Note: the PDK is modified. The flow below ran on IHP SG13G2 with a modified .lib file, in which the cells' delays, pin capacitances and power were randomly rescaled. The results are therefore not those of the original IHP SG13G2. The other PDK files (.lef, .gds, wire RC) are unchanged.

**src/rtl/ifq_pkg.sv**
```systemverilog
// Shared definitions for the instruction fetch queue.
//   fetch_state_t : fetch FSM encoding (IDLE, REQ, WAIT)
//   ifq_entry_t   : one queue entry {instruction, pc+4}
//   NOP           : value shown on the head outputs while the queue is empty
//   DEFAULT_DEPTH : default number of queue entries
package ifq_pkg;

  typedef enum logic [1:0] {
    IDLE = 2'd0,
    REQ  = 2'd1,
    WAIT = 2'd2
  } fetch_state_t;

  typedef struct packed {
    logic [31:0] instr;
    logic [31:0] pc_4;
  } ifq_entry_t;

  localparam logic [31:0] NOP           = 32'h0000_0000;
  localparam int          DEFAULT_DEPTH = 4;

endpackage

```
**src/rtl/ifq_storage.sv**
```systemverilog
// Circular buffer of DEPTH {instruction, pc+4} entries.
// Ports:
//   clock, reset       : rising-edge clock, asynchronous active-high reset
//   push, push_data    : append an entry at the tail
//   pop                : drop the head entry
//   flush              : empty the buffer and rewind both pointers (wins)
//   head_data          : entry at the head (show-ahead)
//   count, empty, full : occupancy 0..DEPTH and its derived flags
module ifq_storage
  import ifq_pkg::*;
#(
  parameter int DEPTH = DEFAULT_DEPTH
) (
  input  logic                       clock,
  input  logic                       reset,
  input  logic                       push,
  input  ifq_entry_t                 push_data,
  input  logic                       pop,
  input  logic                       flush,
  output ifq_entry_t                 head_data,
  output logic [$clog2(DEPTH+1)-1:0] count,
  output logic                       empty,
  output logic                       full
);

  localparam int PW = $clog2(DEPTH);
  localparam int CW = $clog2(DEPTH+1);

  ifq_entry_t    mem [DEPTH];
  logic [PW-1:0] head_ptr;
  logic [PW-1:0] tail_ptr;
  logic          do_push;
  logic          do_pop;

  // A push into a full buffer is only legal when the head leaves in the
  // same cycle; DEPTH is a power of two so the pointers wrap naturally.
  assign do_pop  = pop && !empty && !flush;
  assign do_push = push && (!full || do_pop) && !flush;

  assign empty     = (count == '0);
  assign full      = (count == CW'(DEPTH));
  assign head_data = mem[head_ptr];

  always_ff @(posedge clock or posedge reset) begin
    if (reset) begin
      head_ptr <= '0;
      tail_ptr <= '0;
      count    <= '0;
    end else if (flush) begin
      head_ptr <= '0;
      tail_ptr <= '0;
      count    <= '0;
    end else begin
      if (do_pop) begin
        head_ptr <= head_ptr + PW'(1);
      end
      if (do_push) begin
        tail_ptr <= tail_ptr + PW'(1);
      end
      count <= count + CW'(do_push) - CW'(do_pop);
    end
  end

  always_ff @(posedge clock) begin
    if (do_push) begin
      mem[tail_ptr] <= push_data;
    end
  end

endmodule

```
**src/rtl/ifetch_queue.sv**
```systemverilog
// Instruction fetch queue: fetches sequential words from the instruction
// memory into a DEPTH-entry queue and presents the head to dispatch.
// Ports:
//   clock, reset                  : rising-edge clock, async active-high reset
//   Dispatch_ren                  : pop the head entry
//   Dispatch_jmp/Dispatch_jmp_addr: flush the queue and redirect fetch
//   ifetch_intruction/ifetch_pc_4 : head entry (zero when empty)
//   ifetch_empty                  : no valid head entry
//   Ifetch_req/Ifetch_addr        : instruction memory request
//   Icache_gnt                    : request accepted
//   Icache_rvalid/Icache_rdata    : read response
module ifetch_queue
  import ifq_pkg::*;
#(
  parameter int          DEPTH    = DEFAULT_DEPTH,
  parameter logic [31:0] RESET_PC = 32'h0000_0000
) (
  input  logic        clock,
  input  logic        reset,
  input  logic        Dispatch_ren,
  input  logic        Dispatch_jmp,
  input  logic [31:0] Dispatch_jmp_addr,
  output logic [31:0] ifetch_intruction,
  output logic [31:0] ifetch_pc_4,
  output logic        ifetch_empty,
  output logic        Ifetch_req,
  output logic [31:0] Ifetch_addr,
  input  logic        Icache_gnt,
  input  logic        Icache_rvalid,
  input  logic [31:0] Icache_rdata
);

  localparam int CW = $clog2(DEPTH+1);

  fetch_state_t  state;
  fetch_state_t  state_next;
  logic [31:0]   fetch_pc;
  logic [31:0]   fetch_pc_next;
  logic [31:0]   req_addr;
  logic [31:0]   req_addr_next;
  logic          discard;
  logic          discard_next;

  logic          push;
  logic          pop;
  logic          q_empty;
  logic          q_full_unused;
  logic [CW-1:0] count;
  logic [CW-1:0] count_after;
  logic          slot_free;
  ifq_entry_t    head;
  ifq_entry_t    push_entry;
  logic          jmp_addr_unused;

  // Jump targets are forced to word alignment, so the low bits are dropped.
  assign jmp_addr_unused = ^Dispatch_jmp_addr[1:0];

  // A jump flushes the queue, so it suppresses both pop and push.
  assign pop  = Dispatch_ren && !q_empty && !Dispatch_jmp;
  assign push = (state == WAIT) && Icache_rvalid && !discard && !Dispatch_jmp;

  assign push_entry.instr = Icache_rdata;
  assign push_entry.pc_4  = req_addr + 32'd4;

  // Occupancy after this edge. A new request is only launched when this
  // leaves room, which reserves the slot its response will land in.
  assign count_after = count + CW'(push) - CW'(pop);
  assign slot_free   = (count_after < CW'(DEPTH));

  ifq_storage #(
    .DEPTH(DEPTH)
  ) u_storage (
    .clock     (clock),
    .reset     (reset),
    .push      (push),
    .push_data (push_entry),
    .pop       (pop),
    .flush     (Dispatch_jmp),
    .head_data (head),
    .count     (count),
    .empty     (q_empty),
    .full      (q_full_unused)
  );

  assign ifetch_empty      = q_empty;
  assign ifetch_intruction = q_empty ? NOP : head.instr;
  assign ifetch_pc_4       = q_empty ? NOP : head.pc_4;
  assign Ifetch_req        = (state == REQ);
  assign Ifetch_addr       = fetch_pc;

  // Fetch FSM state and address registers.
  always_ff @(posedge clock or posedge reset) begin
    if (reset) begin
      state    <= IDLE;
      fetch_pc <= RESET_PC;
      req_addr <= RESET_PC;
      discard  <= 1'b0;
    end else begin
      state    <= state_next;
      fetch_pc <= fetch_pc_next;
      req_addr <= req_addr_next;
      discard  <= discard_next;
    end
  end

  // Next-state logic. A jump overrides the normal flow: if a request is
  // already accepted and its data has not come back, we must still wait
  // for it (and throw it away) before issuing the redirected fetch.
  always_comb begin
    state_next    = state;
    fetch_pc_next = fetch_pc;
    req_addr_next = req_addr;
    discard_next  = discard;

    case (state)
      IDLE: begin
        if (slot_free) begin
          state_next = REQ;
        end
      end
      REQ: begin
        if (Icache_gnt) begin
          state_next    = WAIT;
          req_addr_next = fetch_pc;
          fetch_pc_next = fetch_pc + 32'd4;
        end
      end
      WAIT: begin
        if (Icache_rvalid) begin
          discard_next = 1'b0;
          state_next   = slot_free ? REQ : IDLE;
        end
      end
      default: begin
        state_next = IDLE;
      end
    endcase

    if (Dispatch_jmp) begin
      fetch_pc_next = {Dispatch_jmp_addr[31:2], 2'b00};
      if (((state == REQ) && Icache_gnt) || ((state == WAIT) && !Icache_rvalid)) begin
        state_next   = WAIT;
        discard_next = 1'b1;
      end else begin
        state_next   = REQ;
        discard_next = 1'b0;
      end
    end
  end

endmodule

```
**config.mk**
```make
export PLATFORM = ihp-sg13g2
export DESIGN_NAME = ifetch_queue
export DESIGN_NICKNAME = d
export VERILOG_FILES = /design/src/rtl/ifq_pkg.sv /design/src/rtl/ifq_storage.sv /design/src/rtl/ifetch_queue.sv
export SDC_FILE = /design/constraint.sdc
export NUM_CORES = 1
export LEC_CHECK = 0
export BUFFER_PORTS_ARGS = -buffer_cell sg13g2_buf_2
export CAP_MARGIN = 20
export CORE_ASPECT_RATIO = 1.5
export CORE_MARGIN = 24
export CORE_UTILIZATION = 50
export CTS_BUF_LIST = sg13g2_buf_2 sg13g2_buf_4 sg13g2_buf_8
export DETAILED_ROUTE_END_ITERATION = 8
export GPL_TIMING_DRIVEN = 0
export HOLD_SLACK_MARGIN = 0.05
export LIB_FILES = /design/modified/sg13g2_stdcell_typ_1p20V_25C.lib
export MAX_ROUTING_LAYER = Metal4
export PLACE_DENSITY = 0.72
export SLEW_MARGIN = 0
export SYNTH_ARGS = -nofsm -noshare
export SYNTH_HDL_FRONTEND = slang
export SYNTH_SLANG_ARGS = --single-unit
```
**constraint.sdc**
```tcl
create_clock -name clock -period 2.6 [get_ports clock]
set_input_delay 0.13 -clock clock [delete_from_list [all_inputs] [get_ports clock]]
set_output_delay 0.13 -clock clock [all_outputs]
set_load 0.01 [all_outputs]
```
**ihp-sg13g2_excerpts/config.mk**
```make
# From ihp-sg13g2/config.mk (excerpt)
# The design's config.mk overrides what is set with ?=.
export DONT_USE_CELLS += \
sg13g2_lgcp_1 \
sg13g2_sighold \
sg13g2_slgcp_1 \
sg13g2_dfrbp_2
export MIN_ROUTING_LAYER    ?= Metal2
export MAX_ROUTING_LAYER    ?= Metal5
```
**ihp-sg13g2_excerpts/tech.lef**
```lef
# From ihp-sg13g2/lef/sg13g2_tech.lef (excerpt)
LAYER Metal2
  TYPE ROUTING ;
  DIRECTION VERTICAL ;
  PITCH 0.48 ;
  WIDTH 0.20 ;
END Metal2
LAYER Metal3
  TYPE ROUTING ;
  DIRECTION HORIZONTAL ;
  PITCH 0.42 ;
  WIDTH 0.20 ;
END Metal3
LAYER Metal4
  TYPE ROUTING ;
  DIRECTION VERTICAL ;
  PITCH 0.48 ;
  WIDTH 0.20 ;
END Metal4
LAYER Metal5
  TYPE ROUTING ;
  DIRECTION HORIZONTAL ;
  PITCH 0.42 ;
  WIDTH 0.20 ;
END Metal5
# From ihp-sg13g2/lef/sg13g2_stdcell.lef (excerpt)
SITE CoreSite
  CLASS CORE ;
  SIZE 0.48 BY 3.78 ;
END CoreSite
```
**ihp-sg13g2_excerpts/setRC.tcl**
```tcl
# From ihp-sg13g2/setRC.tcl (excerpt)
# kohm/um and pF/um, for estimates until the routed wires are extracted.
set_layer_rc -layer Metal2 -resistance 2.53519E-03 -capacitance 1.69121E-04
set_layer_rc -layer Metal3 -resistance 1.54329E-03 -capacitance 1.82832E-04
set_layer_rc -layer Metal4 -resistance 6.31424E-04 -capacitance 1.66454E-04
set_layer_rc -layer Metal5 -resistance 6.84051E-04 -capacitance 8.57431E-05
set_wire_rc -signal -resistance 2.07259E-03 -capacitance 1.73072E-04
set_wire_rc -clock -resistance 2.48603E-03 -capacitance 1.44812E-04
```
**ihp-sg13g2_excerpts/modified/cells.lib**
```liberty
/* modified .lib: these are not the original PDK's values */
/* Excerpt of the modified library that the flow read. It holds, for a selection of cell families,
   the type with the most total area after synthesis of run 1. Some cells of the worst setup path
   after layout of run 1 are included. Delay tables are given for some arcs of that path, cut to the
   rows and columns near its slews and loads. Where several tables fit an arc's edges, the slowest
   sets its delay; tables that set no delay on this path are left out. The other tables are samples,
   cut to their first index points. Everything else is left out. */
/* /design/modified/sg13g2_stdcell_typ_1p20V_25C.lib (modified) */
library (sg13g2_stdcell_typ_1p20V_25C) {
  delay_model : table_lookup;
  capacitive_load_unit (1,pf);
  leakage_power_unit : "1pW";
  time_unit : "1ns";
  voltage_unit : "1V";
  nom_voltage : 1.2;
  power_lut_template (POWER_7x7ds1) {
    variable_1 : input_transition_time;
    variable_2 : total_output_net_capacitance;
  }
  lu_table_template (TIMING_DELAY_7x7ds1) {
    variable_1 : input_net_transition;
    variable_2 : total_output_net_capacitance;
  }
  power_lut_template (passive_POWER_7x1ds1) {
    variable_1 : input_transition_time;
  }
  cell (sg13g2_a21oi_1) {
    area : 9.072;
    cell_leakage_power : 223.23;
    pin (Y) {
      direction : "output";
      function : "!((A1*A2)+B1)";
      timing () {
        related_pin : "A1";
        timing_sense : negative_unate;
        timing_type : combinational;
        cell_rise (TIMING_DELAY_7x7ds1) {
          index_1 ("0.0186, 0.0966, 0.174");
          index_2 ("0.001, 0.0234, 0.039");
          values ( \
            "0.0835002, 0.318091, 0.47835", \
            "0.129313, 0.375868, 0.536882", \
            "0.154391, 0.424445, 0.587507" \
          );
        }
      }
    }
    pin (A1) {
      direction : "input";
      capacitance : 0.00379754;
    }
    pin (A2) {
      direction : "input";
      capacitance : 0.00384236;
    }
    pin (B1) {
      direction : "input";
      capacitance : 0.00362665;
    }
  }
  cell (sg13g2_and3_1) {
    area : 12.7008;
    pin (X) {
      direction : "output";
      function : "(A*B*C)";
      timing () {
        related_pin : "A";
        timing_sense : positive_unate;
        timing_type : combinational;
        cell_rise (TIMING_DELAY_7x7ds1) {
          index_1 ("0.0966, 0.174");
          index_2 ("0.001, 0.0234, 0.039");
          values ( \
            "0.193503, 0.314531, 0.38489", \
            "0.23031, 0.353778, 0.424172" \
          );
        }
      }
    }
    pin (A) {
      direction : "input";
      capacitance : 0.00309358;
    }
    pin (B) {
      direction : "input";
      capacitance : 0.00306758;
    }
    pin (C) {
      direction : "input";
      capacitance : 0.00307743;
    }
  }
  cell (sg13g2_and4_1) {
    area : 14.5152;
    cell_leakage_power : 309.894;
    pin (X) {
      direction : "output";
      function : "(A*B*C*D)";
    }
    pin (A) {
      direction : "input";
      capacitance : 0.00289112;
    }
    pin (B) {
      direction : "input";
      capacitance : 0.00304486;
    }
    pin (C) {
      direction : "input";
      capacitance : 0.00303925;
    }
    pin (D) {
      direction : "input";
      capacitance : 0.00304896;
    }
  }
  cell (sg13g2_buf_1) {
    area : 7.2576;
    cell_leakage_power : 135.69;
    pin (X) {
      direction : "output";
      function : "A";
    }
    pin (A) {
      direction : "input";
      capacitance : 0.00255763;
    }
  }
  cell (sg13g2_buf_2) {
    area : 9.072;
    pin (X) {
      direction : "output";
      function : "A";
      timing () {
        related_pin : "A";
        timing_sense : positive_unate;
        timing_type : combinational;
        cell_rise (TIMING_DELAY_7x7ds1) {
          index_1 ("0.0186, 0.0966, 0.174");
          index_2 ("0.001, 0.0468, 0.078, 0.1296");
          values ( \
            "0.0695247, 0.15649, 0.210759, 0.299978", \
            "0.11595, 0.204257, 0.258466, 0.347623", \
            "0.145989, 0.236132, 0.290424, 0.379692" \
          );
        }
      }
    }
    pin (A) {
      direction : "input";
      capacitance : 0.00295976;
    }
  }
  cell (sg13g2_buf_4) {
    area : 14.5152;
    pin (X) {
      direction : "output";
      function : "A";
      timing () {
        related_pin : "A";
        timing_sense : positive_unate;
        timing_type : combinational;
        cell_rise (TIMING_DELAY_7x7ds1) {
          index_1 ("0.0186, 0.0966, 0.174");
          index_2 ("0.001, 0.0936");
          values ( \
            "0.0878697, 0.181625", \
            "0.139577, 0.234799", \
            "0.176166, 0.274454" \
          );
        }
      }
    }
    pin (A) {
      direction : "input";
      capacitance : 0.00418343;
    }
  }
  cell (sg13g2_buf_8) {
    area : 23.5872;
    pin (X) {
      direction : "output";
      function : "A";
      timing () {
        related_pin : "A";
        timing_sense : positive_unate;
        timing_type : combinational;
        cell_rise (TIMING_DELAY_7x7ds1) {
          index_1 ("0.0186, 0.0966, 0.174");
          index_2 ("0.001, 0.1872");
          values ( \
            "0.0692793, 0.159602", \
            "0.116161, 0.207942", \
            "0.146662, 0.240877" \
          );
        }
      }
    }
    pin (A) {
      direction : "input";
      capacitance : 0.00967933;
    }
  }
  cell (sg13g2_dfrbpq_1) {
    area : 48.9888;
    cell_leakage_power : 617.724;
    pin (Q) {
      direction : "output";
      function : "IQ";
      timing () {
        related_pin : "CLK";
        timing_sense : non_unate;
        timing_type : rising_edge;
        cell_rise (TIMING_DELAY_7x7ds1) {
          index_1 ("0.0186, 0.0966");
          index_2 ("0.001, 0.0234, 0.039");
          values ( \
            "0.167254, 0.237065, 0.283413", \
            "0.207455, 0.277881, 0.324353" \
          );
        }
      }
    }
    pin (CLK) {
      direction : "input";
      capacitance : 0.00282507;
      internal_power () {
        rise_power (passive_POWER_7x1ds1) {
          index_1 ("0.0186, 0.0966, 0.174");
          values ( \
            "0.0113782, 0.0109803, 0.0110075" \
          );
        }
      }
    }
    pin (D) {
      direction : "input";
      capacitance : 0.00144801;
    }
    pin (RESET_B) {
      direction : "input";
      capacitance : 0.00518839;
    }
    ff (IQ,IQN) {
      clear : "RESET_B'";
      clocked_on : "CLK";
      next_state : "D";
    }
  }
  cell (sg13g2_inv_1) {
    area : 5.4432;
    cell_leakage_power : 59.853;
    pin (Y) {
      direction : "output";
      function : "!(A)";
      timing () {
        related_pin : "A";
        timing_sense : negative_unate;
        timing_type : combinational;
        cell_rise (TIMING_DELAY_7x7ds1) {
          index_1 ("0.0186, 0.0966");
          index_2 ("0.001, 0.0234, 0.039");
          values ( \
            "0.0304358, 0.125647, 0.189643", \
            "0.0589534, 0.188521, 0.255066" \
          );
        }
      }
    }
    pin (A) {
      direction : "input";
      capacitance : 0.00295347;
    }
  }
  cell (sg13g2_mux2_1) {
    area : 18.144;
    cell_leakage_power : 472.971;
    pin (X) {
      direction : "output";
      function : "(!S*A0)+(S*A1)";
      timing () {
        related_pin : "S";
        timing_sense : negative_unate;
        timing_type : combinational;
        when : "(A0 * !A1)";
        cell_fall (TIMING_DELAY_7x7ds1) {
          index_1 ("0.174, 0.3294, 0.6408");
          index_2 ("0.001, 0.0234, 0.039");
          values ( \
            "0.231919, 0.310984, 0.354661", \
            "0.268538, 0.347716, 0.391273", \
            "0.3221, 0.401306, 0.444978" \
          );
        }
      }
      internal_power () {
        related_pin : "S";
        rise_power (POWER_7x7ds1) {
          index_1 ("0.0186, 0.0966, 0.174");
          index_2 ("0.001, 0.0234");
          values ( \
            "0.00499222, 0.00520155", \
            "0.00494199, 0.0051407", \
            "0.00492483, 0.0050846" \
          );
        }
      }
    }
    pin (A0) {
      direction : "input";
      capacitance : 0.00311422;
    }
    pin (A1) {
      direction : "input";
      capacitance : 0.00323076;
    }
    pin (S) {
      direction : "input";
      capacitance : 0.00565635;
    }
  }
  cell (sg13g2_nand2_1) {
    area : 7.2576;
    cell_leakage_power : 130.805;
    pin (Y) {
      direction : "output";
      function : "!(A*B)";
      timing () {
        related_pin : "A";
        timing_sense : negative_unate;
        timing_type : combinational;
        cell_rise (TIMING_DELAY_7x7ds1) {
          index_1 ("0.0186, 0.0966");
          index_2 ("0.001, 0.0234, 0.039");
          values ( \
            "0.0233995, 0.0894661, 0.133999", \
            "0.0450168, 0.133398, 0.17952" \
          );
        }
      }
    }
    pin (A) {
      direction : "input";
      capacitance : 0.00314566;
    }
    pin (B) {
      direction : "input";
      capacitance : 0.00324615;
    }
  }
  cell (sg13g2_nor2_1) {
    area : 7.2576;
    pin (Y) {
      direction : "output";
      function : "!(A+B)";
      timing () {
        related_pin : "B";
        timing_sense : negative_unate;
        timing_type : combinational;
        cell_rise (TIMING_DELAY_7x7ds1) {
          index_1 ("0.0186, 0.0966");
          index_2 ("0.001, 0.0234, 0.039");
          values ( \
            "0.0542289, 0.256863, 0.394705", \
            "0.089227, 0.310878, 0.448873" \
          );
        }
      }
    }
    pin (A) {
      direction : "input";
      capacitance : 0.00352719;
    }
    pin (B) {
      direction : "input";
      capacitance : 0.00338611;
    }
  }
  cell (sg13g2_nor2b_1) {
    area : 9.072;
    cell_leakage_power : 191.479;
    pin (Y) {
      direction : "output";
      function : "!(A+!B_N)";
    }
    pin (A) {
      direction : "input";
      capacitance : 0.00339124;
    }
    pin (B_N) {
      direction : "input";
      capacitance : 0.00262848;
    }
  }
  cell (sg13g2_o21ai_1) {
    area : 9.072;
    cell_leakage_power : 202.624;
    pin (Y) {
      direction : "output";
      function : "!((A1+A2)*B1)";
      timing () {
        related_pin : "A1";
        timing_sense : negative_unate;
        timing_type : combinational;
        cell_rise (TIMING_DELAY_7x7ds1) {
          index_1 ("0.0186, 0.0966, 0.174");
          index_2 ("0.001, 0.0234");
          values ( \
            "0.120315, 0.402529", \
            "0.171627, 0.460858", \
            "0.204991, 0.510777" \
          );
        }
      }
      internal_power () {
        related_pin : "B1";
        rise_power (POWER_7x7ds1) {
          index_1 ("0.0186, 0.0966, 0.174");
          index_2 ("0.001, 0.0234, 0.039");
          values ( \
            "0.00107021, 0.00139475, 0.00138993", \
            "0.000973288, 0.00124559, 0.00127022", \
            "0.00106699, 0.00115418, 0.00124035" \
          );
        }
      }
    }
    pin (A1) {
      direction : "input";
      capacitance : 0.00333783;
    }
    pin (A2) {
      direction : "input";
      capacitance : 0.00330719;
    }
    pin (B1) {
      direction : "input";
      capacitance : 0.00317753;
    }
  }
  cell (sg13g2_or4_1) {
    area : 14.5152;
    cell_leakage_power : 158.86;
    pin (X) {
      direction : "output";
      function : "(A+B+C+D)";
      timing () {
        related_pin : "A";
        timing_sense : positive_unate;
        timing_type : combinational;
        cell_rise (TIMING_DELAY_7x7ds1) {
          index_1 ("0.0186, 0.0966");
          index_2 ("0.001, 0.0234");
          values ( \
            "0.0965965, 0.196183", \
            "0.158201, 0.257569" \
          );
        }
      }
    }
    pin (A) {
      direction : "input";
      capacitance : 0.00307954;
    }
    pin (B) {
      direction : "input";
      capacitance : 0.00297161;
    }
    pin (C) {
      direction : "input";
      capacitance : 0.00293262;
    }
    pin (D) {
      direction : "input";
      capacitance : 0.00283493;
    }
  }
  cell (sg13g2_tiehi) {
    area : 7.2576;
    cell_leakage_power : 74.9053;
    pin (L_HI) {
      direction : "output";
      function : "1";
    }
  }
  cell (sg13g2_xnor2_1) {
    area : 14.5152;
    cell_leakage_power : 185.029;
    pin (Y) {
      direction : "output";
      function : "!(A^B)";
      timing () {
        related_pin : "A";
        timing_sense : non_unate;
        timing_type : combinational;
        cell_rise (TIMING_DELAY_7x7ds1) {
          index_1 ("0.0186, 0.0966");
          index_2 ("0.001, 0.0234, 0.039");
          values ( \
            "0.0625555, 0.214377, 0.317799", \
            "0.0942285, 0.25137, 0.355211" \
          );
        }
      }
    }
    pin (A) {
      direction : "input";
      capacitance : 0.00477852;
    }
    pin (B) {
      direction : "input";
      capacitance : 0.00432506;
    }
  }
}
```
# results with the modified .lib
# The excerpt's cells in the synthesized netlist of run 1
synth_cell_usage:
  columns: ["lib_cell", "count", "area_um2"]
  rows:
  - ["dfrbpq_1", 318, 15578.4]
  - ["mux2_1", 147, 2667.2]
  - ["o21ai_1", 130, 1179.4]
  - ["nand2_1", 154, 1117.7]
  - ["xnor2_1", 43, 624.2]
  - ["nor2b_1", 67, 607.8]
  - ["nor2_1", 59, 428.2]
  - ["a21oi_1", 39, 353.8]
  - ["buf_1", 46, 333.8]
  - ["buf_8", 14, 330.2]
  - ["buf_2", 32, 290.3]
  - ["inv_1", 25, 136.1]
  - ["buf_4", 8, 116.1]
  - ["and4_1", 7, 101.6]
  - ["and3_1", 4, 50.8]
  - ["or4_1", 2, 29.0]
  - ["tiehi", 1, 7.3]
  - ["types not in the excerpt (19)", 183, 3708.6]
  - ["total", 1279, 27660.5]

# Cell delays on the worst setup path of the routed design of run 1
# Extracted parasitics: loads include the wires, and delays are computed at the effective capacitance, not at the whole load.
layout_launch:
  path_type: "input to register"
  input_arrival_ns: 0.1300
layout_path_arcs:
  columns: ["lib_cell", "pins", "edges", "input_wire_delay_ns", "input_slew_ns", "fanout", "output_load_pF", "cell_delay_ns"]
  rows:
  - ["dlygate4sd3_1", "A->X", "fall->fall", 0.0000, 0.0001, 1, 0.0100, 0.4714]
  - ["buf_8", "A->X", "fall->fall", 0.0001, 0.0712, 8, 0.0588, 0.1339]
  - ["nor2_1", "B->Y", "fall->rise", 0.0021, 0.0469, 2, 0.0090, 0.1412]
  - ["and3_1", "A->X", "rise->rise", 0.0001, 0.1414, 1, 0.0128, 0.2791]
  - ["buf_4", "A->X", "rise->rise", 0.0003, 0.1108, 5, 0.0330, 0.1791]
  - ["buf_8", "A->X", "rise->rise", 0.0003, 0.0629, 3, 0.0238, 0.1070]
  - ["buf_2", "A->X", "rise->rise", 0.0001, 0.0333, 8, 0.0472, 0.1656]
  - ["and3_1", "A->X", "rise->rise", 0.0004, 0.1277, 1, 0.0067, 0.2392]
  - ["buf_4", "A->X", "rise->rise", 0.0001, 0.0751, 3, 0.0448, 0.1696]
  - ["buf_8", "A->X", "rise->rise", 0.0004, 0.0751, 8, 0.0861, 0.1437]
  - ["buf_8", "A->X", "rise->rise", 0.0022, 0.0695, 3, 0.0218, 0.1100]
  - ["buf_2", "A->X", "rise->rise", 0.0002, 0.0325, 8, 0.0706, 0.2050]
  - ["mux2_1", "S->X", "rise->fall", 0.0005, 0.1859, 1, 0.0052, 0.2494]
layout_path_end:
  arrival_time_ns: 2.7312
  required_ns: 2.8557
  path_slack_ns: 0.1246

# results with the modified .lib
==> flow_metrics.env, run 1 <==
export IMPL_synth_main_ff_cell="sg13g2_dfrbpq_1"
export IMPL_critical_path_peak_fanout=8
export IMPL_crit_path_max_incr_delay_ns=0.47
export IMPL_synth_ff_latch_count=318
export IMPL_crit_path_cell_trace="dlygate4sd3_1 -> buf_8 -> nor2_1 -> and3_1 -> buf_4 -> buf_8 -> buf_2 -> and3_1 -> buf_4 -> buf_8 -> buf_8 -> buf_2 -> mux2_1"
export IMPL_grt_usage=0.130
export IMPL_tap_cells=0
export IMPL_cts_sink_count=318
export IMPL_hold_path_class="input pin to register"
export IMPL_die_width_um=240
export IMPL_cell_with_the_most_instances_on_the_worst_path="sg13g2_buf_8"
export IMPL_worst_path_dominant_cell_family="buffers and inverters"
export IMPL_core_region_area_um2=54400
export IMPL_critPathBufInv=9
export IMPL_drive_above_1_share=0.160
export IMPL_power_per_cell_area_nw_per_um2=359
export IMPL_outcome="completed"
export IMPL_insertion_delay_ns=0.39
export IMPL_synthesis_instances=1279
export IMPL_metal3RoutedLength_mm=23.0
export IMPL_worst_setup_ep_type="register"
export IMPL_hpwl_mm=45.4
export IMPL_drv_fanout=0
export IMPL_vdd_ir_drop_worst_mv=7.09
export IMPL_drv_max_cap_violation_count=0
export IMPL_timing_final_setup_violations=0
export IMPL_final_max_slew_viol_count=0
export IMPL_wl_mm=58.0
export IMPL_crit_path_top_delay_cell="sg13g2_dlygate4sd3_1"
export IMPL_grt_pass1_wl_mm=87.1
export IMPL_worst_endpoint_arrival_ns=2.73
export IMPL_rsz_0062_raised_after_global_routing="no"
export IMPL_finalCriticalPeriod_ns=2.48
export IMPL_buffer_ports_inserted=159
export IMPL_dieHeight_um=336
export IMPL_worst_setup_path_type="input pin to register"
export IMPL_synthDistinctLibCells=36
export IMPL_synth_yosys_warnings=1
export IMPL_drt_wirelength_per_cell_um=30.6
export IMPL_worst_setup_path_start_kind="input pin"
export IMPL_leakagePower_nw=1970
export IMPL_critical_path_startpoint="Dispatch_jmp"
export IMPL_layout_area_overhead_vs_synth_pct=22.5
export IMPL_max_slew_margin=0.739
export IMPL_clock_path_buffers=3
export IMPL_h_tree_depth=3
export IMPL_ant_nets=0
export IMPL_hold_viol=0
export IMPL_avgViaCountPerCell=5.92
export IMPL_worst_clock_skew_ns=0.0153
export IMPL_clockRootBuffer="sg13g2_buf_8"
export IMPL_grt_start_max_net_pins=9
export IMPL_clkTransAtPathRegs_ns=0.04
export IMPL_period_share=0.952
export IMPL_initial_core_util=0.508
export IMPL_routed_via_count=11200
export IMPL_metal4_wirelength_mm=2.52
export IMPL_drt_iter0_drc=540
export IMPL_gpl_wtd_cong=0.646
export IMPL_post_cts_setup_buffers=0
export IMPL_grt_overflow_total=0
export IMPL_synth_area_um2=27700
export IMPL_synth_yosys_seq_area_share=0.563
export IMPL_numCtsBuffers=49
export IMPL_grt_antenna_before_repair=0
export IMPL_timing_setup_tns_ns=0
export IMPL_finish_utilization=0.622
export IMPL_die_area_um2=80700
export IMPL_nNetsFinal=1964
export IMPL_tightestPinTransition_ns=0.654
export IMPL_fmax_ghz=0.404
export IMPL_antenna_cells=0
export IMPL_synth_avg_cell_area_um2=21.6
export IMPL_timing_critical_path_required_ns=2.86
export IMPL_dr_pass1_iters=5
export IMPL_wirelength_metal2_mm=32.5
export IMPL_drt_drc_violations_left=0
export IMPL_worst_r2r_startpoint="state[0]$_DFFE_PP0P_"
export IMPL_via_count_of_the_first_global_routing_pass=11600
export IMPL_cts_tree="done"
export IMPL_rows=75
export IMPL_hold_start="Icache_rvalid"
export IMPL_io_pins=168
==> through the flow <==
stage,instances,worst slack (ns),power [mW],hold slack (ns),cell area [um^2]
2_1_floorplan,1529,0.404,9.27,0.254,29500
3_3_place_gp,1688,-0.326,9.70,0.324,30900
3_5_place_dp,1780,-0.512,9.79,0.332,31600
4_1_cts,1893,0.00242,12.2,0.0918,33800
5_1_grt,1893,0.00169,12.6,0.0920,33900
6_report,1893,0.125,12.1,0.125,33900
==> timing repair <==
item	CTS	global route
hold buffers	63	0
pin swaps	0	1
gates resized for setup	26	13
endpoints found under the setup margin	148	127
endpoints found under the hold margin	159	0
==> synthesized netlist by cell type (2+ instances only) <==
library cell	n	area share
sg13g2_mux2_1	147	0.096
sg13g2_or2_1	3	0.00098
sg13g2_inv_1	25	0.0049
sg13g2_buf_8	14	0.012
sg13g2_xnor2_1	43	0.023
sg13g2_buf_2	32	0.010
sg13g2_a21oi_1	39	0.013
sg13g2_a21o_1	3	0.0014
sg13g2_nor3_1	16	0.0052
sg13g2_nand2_1	154	0.040
sg13g2_dfrbpq_1	318	0.56
sg13g2_o21ai_1	130	0.043
sg13g2_nor2b_1	67	0.022
sg13g2_nand3b_1	3	0.0014
sg13g2_buf_4	8	0.0042
sg13g2_nor4_2	4	0.0031
sg13g2_and3_1	4	0.0018
sg13g2_or3_1	2	0.00092
sg13g2_nand3_1	29	0.0095
sg13g2_nand4_1	16	0.0063
sg13g2_xor2_1	16	0.0084
sg13g2_nor2_1	59	0.015
sg13g2_a221oi_1	2	0.0010
sg13g2_mux4_1	62	0.085
sg13g2_nand2b_1	6	0.0020
sg13g2_or4_1	2	0.0010
sg13g2_buf_1	46	0.012
sg13g2_and4_1	7	0.0037
sg13g2_and2_1	5	0.0016
sg13g2_nor4_1	11	0.0043
==> routing by layer <==
layer	global-route usage	part of all wire
Metal4	0.00700	0.043
Metal5	-	0
Metal2	0.252	0.56
Metal3	0.130	0.40
==> worst paths after layout <==
kind	endpoint	slack [ns]	depth (start not counted)
worst max-delay path	u_storage.mem[2][48]$_DFFE_PP_	0.12	13
worst min-delay path	state[1]$_DFFE_PP0P_	0.12	3
worst max register to register	u_storage.mem[2][48]$_DFFE_PP_	0.17	12
worst min register to register	u_storage.mem[2][11]$_DFFE_PP_	0.34	2
max in group asynchronous	req_addr[16]$_DFFE_PP0P_	1.58	5
min in group asynchronous	req_addr[30]$_DFFE_PP0P_	0.31	3
==> cell families (layout without fill, tap and decap cells) <==
| group | Yosys count | in the layout | synth area share |
|---|---|---|---|
| AOI/OAI and AO/OA | 174 | 174 | 0.0579 |
| xor gates and xnor gates | 59 | 59 | 0.0310 |
| buffers and inverters | 125 | 489 | 0.0436 |
| DFF | 318 | 318 | 0.563 |
| muxes | 209 | 209 | 0.182 |
| other | 2 | 252 | 0.000525 |
| and+or+nand+nor | 392 | 392 | 0.122 |
==> registers in the layout, summed over array words and instances (netlist names) <==
signal,cells
req_addr,30
state,2
u_storage.mem,248
Ifetch_addr,30
u_storage.count,3
u_storage.head_ptr,2
u_storage.tail_ptr,2
discard,1
==> layout by cell type, fill, tap and decap left out, types with 59 or more instances in the layout <==
master | netlist | routed
sg13g2_nand2_1 | 154 | 154
sg13g2_mux2_1 | 147 | 147
sg13g2_buf_8 | 14 | 64
sg13g2_nor2_1 | 59 | 59
sg13g2_nor2b_1 | 67 | 66
sg13g2_buf_2 | 32 | 214
sg13g2_mux4_1 | 62 | 62
sg13g2_o21ai_1 | 130 | 130
sg13g2_tiehi | 1 | 248
sg13g2_dfrbpq_1 | 318 | 318
sg13g2_dlygate4sd3_1 | 0 | 63
sg13g2_buf_1 | 46 | 108
==> report_power, final <==
part,switching (mW),internal (mW)
registers,0.355,7.86
clock network,1.25,1.14
logic,0.838,0.713
==> worst min-delay path, cell delays in order <==
cell and delay (ns):
sg13g2_buf_2 0.08, sg13g2_nor2_1 0.06, sg13g2_a21o_1 0.20
==> layout make-up <==
type	count	area (um^2)
Buffer	100	1070
Clock buffer	49	1160
Clock inverter	1	7.26
Fill cell	2642	20500
Inverter	25	136
Multi-Input combinational cell	834	10900
Sequential cell	318	15600
Tie cell	252	1830
Timing Repair Buffer	314	3240
Note: power is estimated with default switching activity, not from simulation.
==> inputs of run 2 (changes only) <==
PLACE_DENSITY = 0.69   (was 0.72)
RECOVER_POWER = 100   (was not set)
# results with the modified .lib
==> flow_metrics.env, run 2 (synthesized netlist as in run 1, its figures left out) <==
export IMPL_outcome="completed"
export IMPL_dr_pass1_iters=5
export IMPL_drive_above_1_share=0.102
export IMPL_layoutNonFillerInstCount=1893
export IMPL_final_common_cell="sg13g2_dfrbpq_1"
export IMPL_vdd_ir_drop_worst_mv=7.06
export IMPL_critical_path_cell_count=12
export IMPL_drt_wirelength_per_cell_um=30.8
export IMPL_ff2ff_path_depth=11
export IMPL_drt_iter0_drc=517
export IMPL_hold_path_class="input pin to register"
export IMPL_rsz_0062_raised_after_global_routing="no"
export IMPL_fin_hold_ws_ns=0.102
export IMPL_timing_final_setup_violations=0
export IMPL_post_cts_setup_buffers=0
export IMPL_clkTransAtPathRegs_ns=0.04
export IMPL_leakagePower_nw=1960
export IMPL_final_fill_count=2715
export IMPL_grt_start_max_net_pins=9
export IMPL_worst_setup_ep_type="register"
export IMPL_gpl_wtd_cong=0.644
export IMPL_worst_r2r_startpoint="u_storage.count[1]$_DFF_PP0_"
export IMPL_period_share=0.948
export IMPL_wl_mm=58.2
export IMPL_antenna_cells=0
export IMPL_hpwl_mm=45.7
export IMPL_critical_path_startpoint="Dispatch_jmp"
export IMPL_drv_max_cap_violation_count=0
export IMPL_power_per_cell_area_nw_per_um2=360
export IMPL_tightestPinTransition_ns=0.625
export IMPL_worst_endpoint_arrival_ns=2.67
export IMPL_timing_critical_path_required_ns=2.80
export IMPL_crit_path_max_incr_delay_ns=0.47
export IMPL_avgViaCountPerCell=5.93
export IMPL_cts_tree="done"
export IMPL_grt_overflow_total=0
export IMPL_fmax_ghz=0.406
export IMPL_h_tree_depth=3
export IMPL_critPathBufInv=8
export IMPL_nNetsFinal=1964
export IMPL_finish_utilization=0.618
export IMPL_final_max_slew_viol_count=0
export IMPL_max_flop_register="u_storage.mem"
export IMPL_numCtsBuffers=49
export IMPL_crit_path_top_delay_cell="sg13g2_dlygate4sd3_1"
export IMPL_clock_path_buffers=3
export IMPL_drt_drc_violations_left=0
export IMPL_regToRegSetupSlack_ns=0.17
export IMPL_die_width_um=240
export IMPL_cts_sink_count=318
export IMPL_worst_clock_skew_ns=0.0114
export IMPL_timing_critical_path_to="u_storage.mem[0][6]$_DFFE_PP_"
export IMPL_crit_reg2reg_capture="u_storage.mem[1][44]$_DFFE_PP_"
export IMPL_die_area_um2=80700
export IMPL_ant_nets=0
export IMPL_multiInputGateArea_um2=10800
export IMPL_initial_core_util=0.508
export IMPL_routed_via_count=11200
export IMPL_buffer_ports_inserted=159
export IMPL_insertion_delay_ns=0.39
export IMPL_layout_area_overhead_vs_synth_pct=21.7
export IMPL_grt_usage=0.131
export IMPL_clockRootBuffer="sg13g2_buf_8"
export IMPL_io_pins=168
export IMPL_max_slew_margin=0.751
export IMPL_place_inst=1780
export IMPL_layout_area_seq_um2=15600
export IMPL_core_region_area_um2=54400
export IMPL_via_count_of_the_first_global_routing_pass=11600
export IMPL_worst_path_dominant_cell_family="buffers and inverters"
export IMPL_rows=75
export IMPL_tap_cells=0
export IMPL_critical_path_peak_fanout=8
export IMPL_dieHeight_um=336
export IMPL_crit_path_cell_trace="dlygate4sd3_1 -> buf_8 -> nor2_1 -> and3_1 -> buf_4 -> buf_8 -> buf_2 -> nand3_1 -> buf_1 -> buf_1 -> buf_2 -> o21ai_1"
export IMPL_max_reg_flops=248
export IMPL_drv_fanout=0
export IMPL_worst_setup_path_start_kind="input pin"
export IMPL_grt_antenna_before_repair=0
export IMPL_grt_pass1_wl_mm=87.2
export IMPL_hold_viol=0
export IMPL_finalCriticalPeriod_ns=2.46
export IMPL_most_common_layout_cells="sg13g2_dfrbpq_1 (318), sg13g2_tiehi (248), sg13g2_buf_1 (214)"
export IMPL_worst_setup_path_type="input pin to register"
==> run 2: worst min-delay path by stage <==
| stage | start | end | slack (ns) | cells past startpoint |
|---|---|---|---|---|
| 6_report | Icache_rvalid | state[1]$_DFFE_PP0P_ | 0.10 | 3 |
| 3_3_place_gp | u_storage.mem[2][16]$_DFFE_PP_ | u_storage.mem[2][16]$_DFFE_PP_ | 0.33 | 2 |
| 2_1_floorplan | Dispatch_jmp_addr[28] | Ifetch_addr[28]$_DFFE_PP0P_ | 0.25 | 2 |
| 5_1_grt | Icache_rvalid | state[1]$_DFFE_PP0P_ | 0.06 | 3 |
| 3_5_place_dp | u_storage.mem[2][7]$_DFFE_PP_ | u_storage.mem[2][7]$_DFFE_PP_ | 0.33 | 2 |
| 4_1_cts | Icache_rvalid | state[1]$_DFFE_PP0P_ | 0.05 | 3 |
==> run 2: final cells by class <==
cell class | instances | share of cell area
sequential | 318 | 0.463
inverter | 25 | 0.00404
tie | 252 | 0.0543
multi-input combinational | 834 | 0.322
clock buffer | 49 | 0.0343
clock inverter | 1 | 0.000216
buffer | 100 | 0.0295
timing repair buffer | 314 | 0.0924
==> run 2: timing repair <==
action                                  in CTS  in global routing
hold buffers                                63                  0
endpoints found under the setup margin     139                147
pin swaps                                    1                  1
resized for setup                           32                 16
hold endpoints to repair                   159                  0
==> run 2: metrics by stage <==
step | power [mW] | TNS [ns] | area, um^2 | worst slack [ns]
2_1_floorplan | 9.27 | 0 | 29500 | 0.404
3_3_place_gp | 9.71 | -22.67 | 30900 | -0.333
3_5_place_dp | 9.79 | -23.73 | 31600 | -0.522
4_1_cts | 12.2 | 0 | 33900 | 0.0275
5_1_grt | 12.5 | 0 | 33700 | 0.00850
6_report | 12.1 | 0 | 33700 | 0.135
==> run 2: tightest hold or removal path: cells and delay by family <==
kind	cells	cell delay, ns
simple gates	1	0.05
buf+inv	1	0.07
compound gates	1	0.20
==> run 2: layer usage <==
metal   share of wire  global-route usage  wire, um  vias up
Metal4          0.033             0.00312      1900        0
Metal5              0                   -         0        -
Metal3           0.40               0.133     23400      213
Metal1              -                   -         -     5793
Metal2           0.57               0.255     33000     5220
==> run 2: report_power, final <==
| part | switching [mW] | internal [mW] | total (mW) |
|---|---|---|---|
| Sequential | 0.356 | 7.86 | 8.21 |
| Combinational | 0.838 | 0.699 | 1.54 |
| Clock | 1.22 | 1.14 | 2.36 |
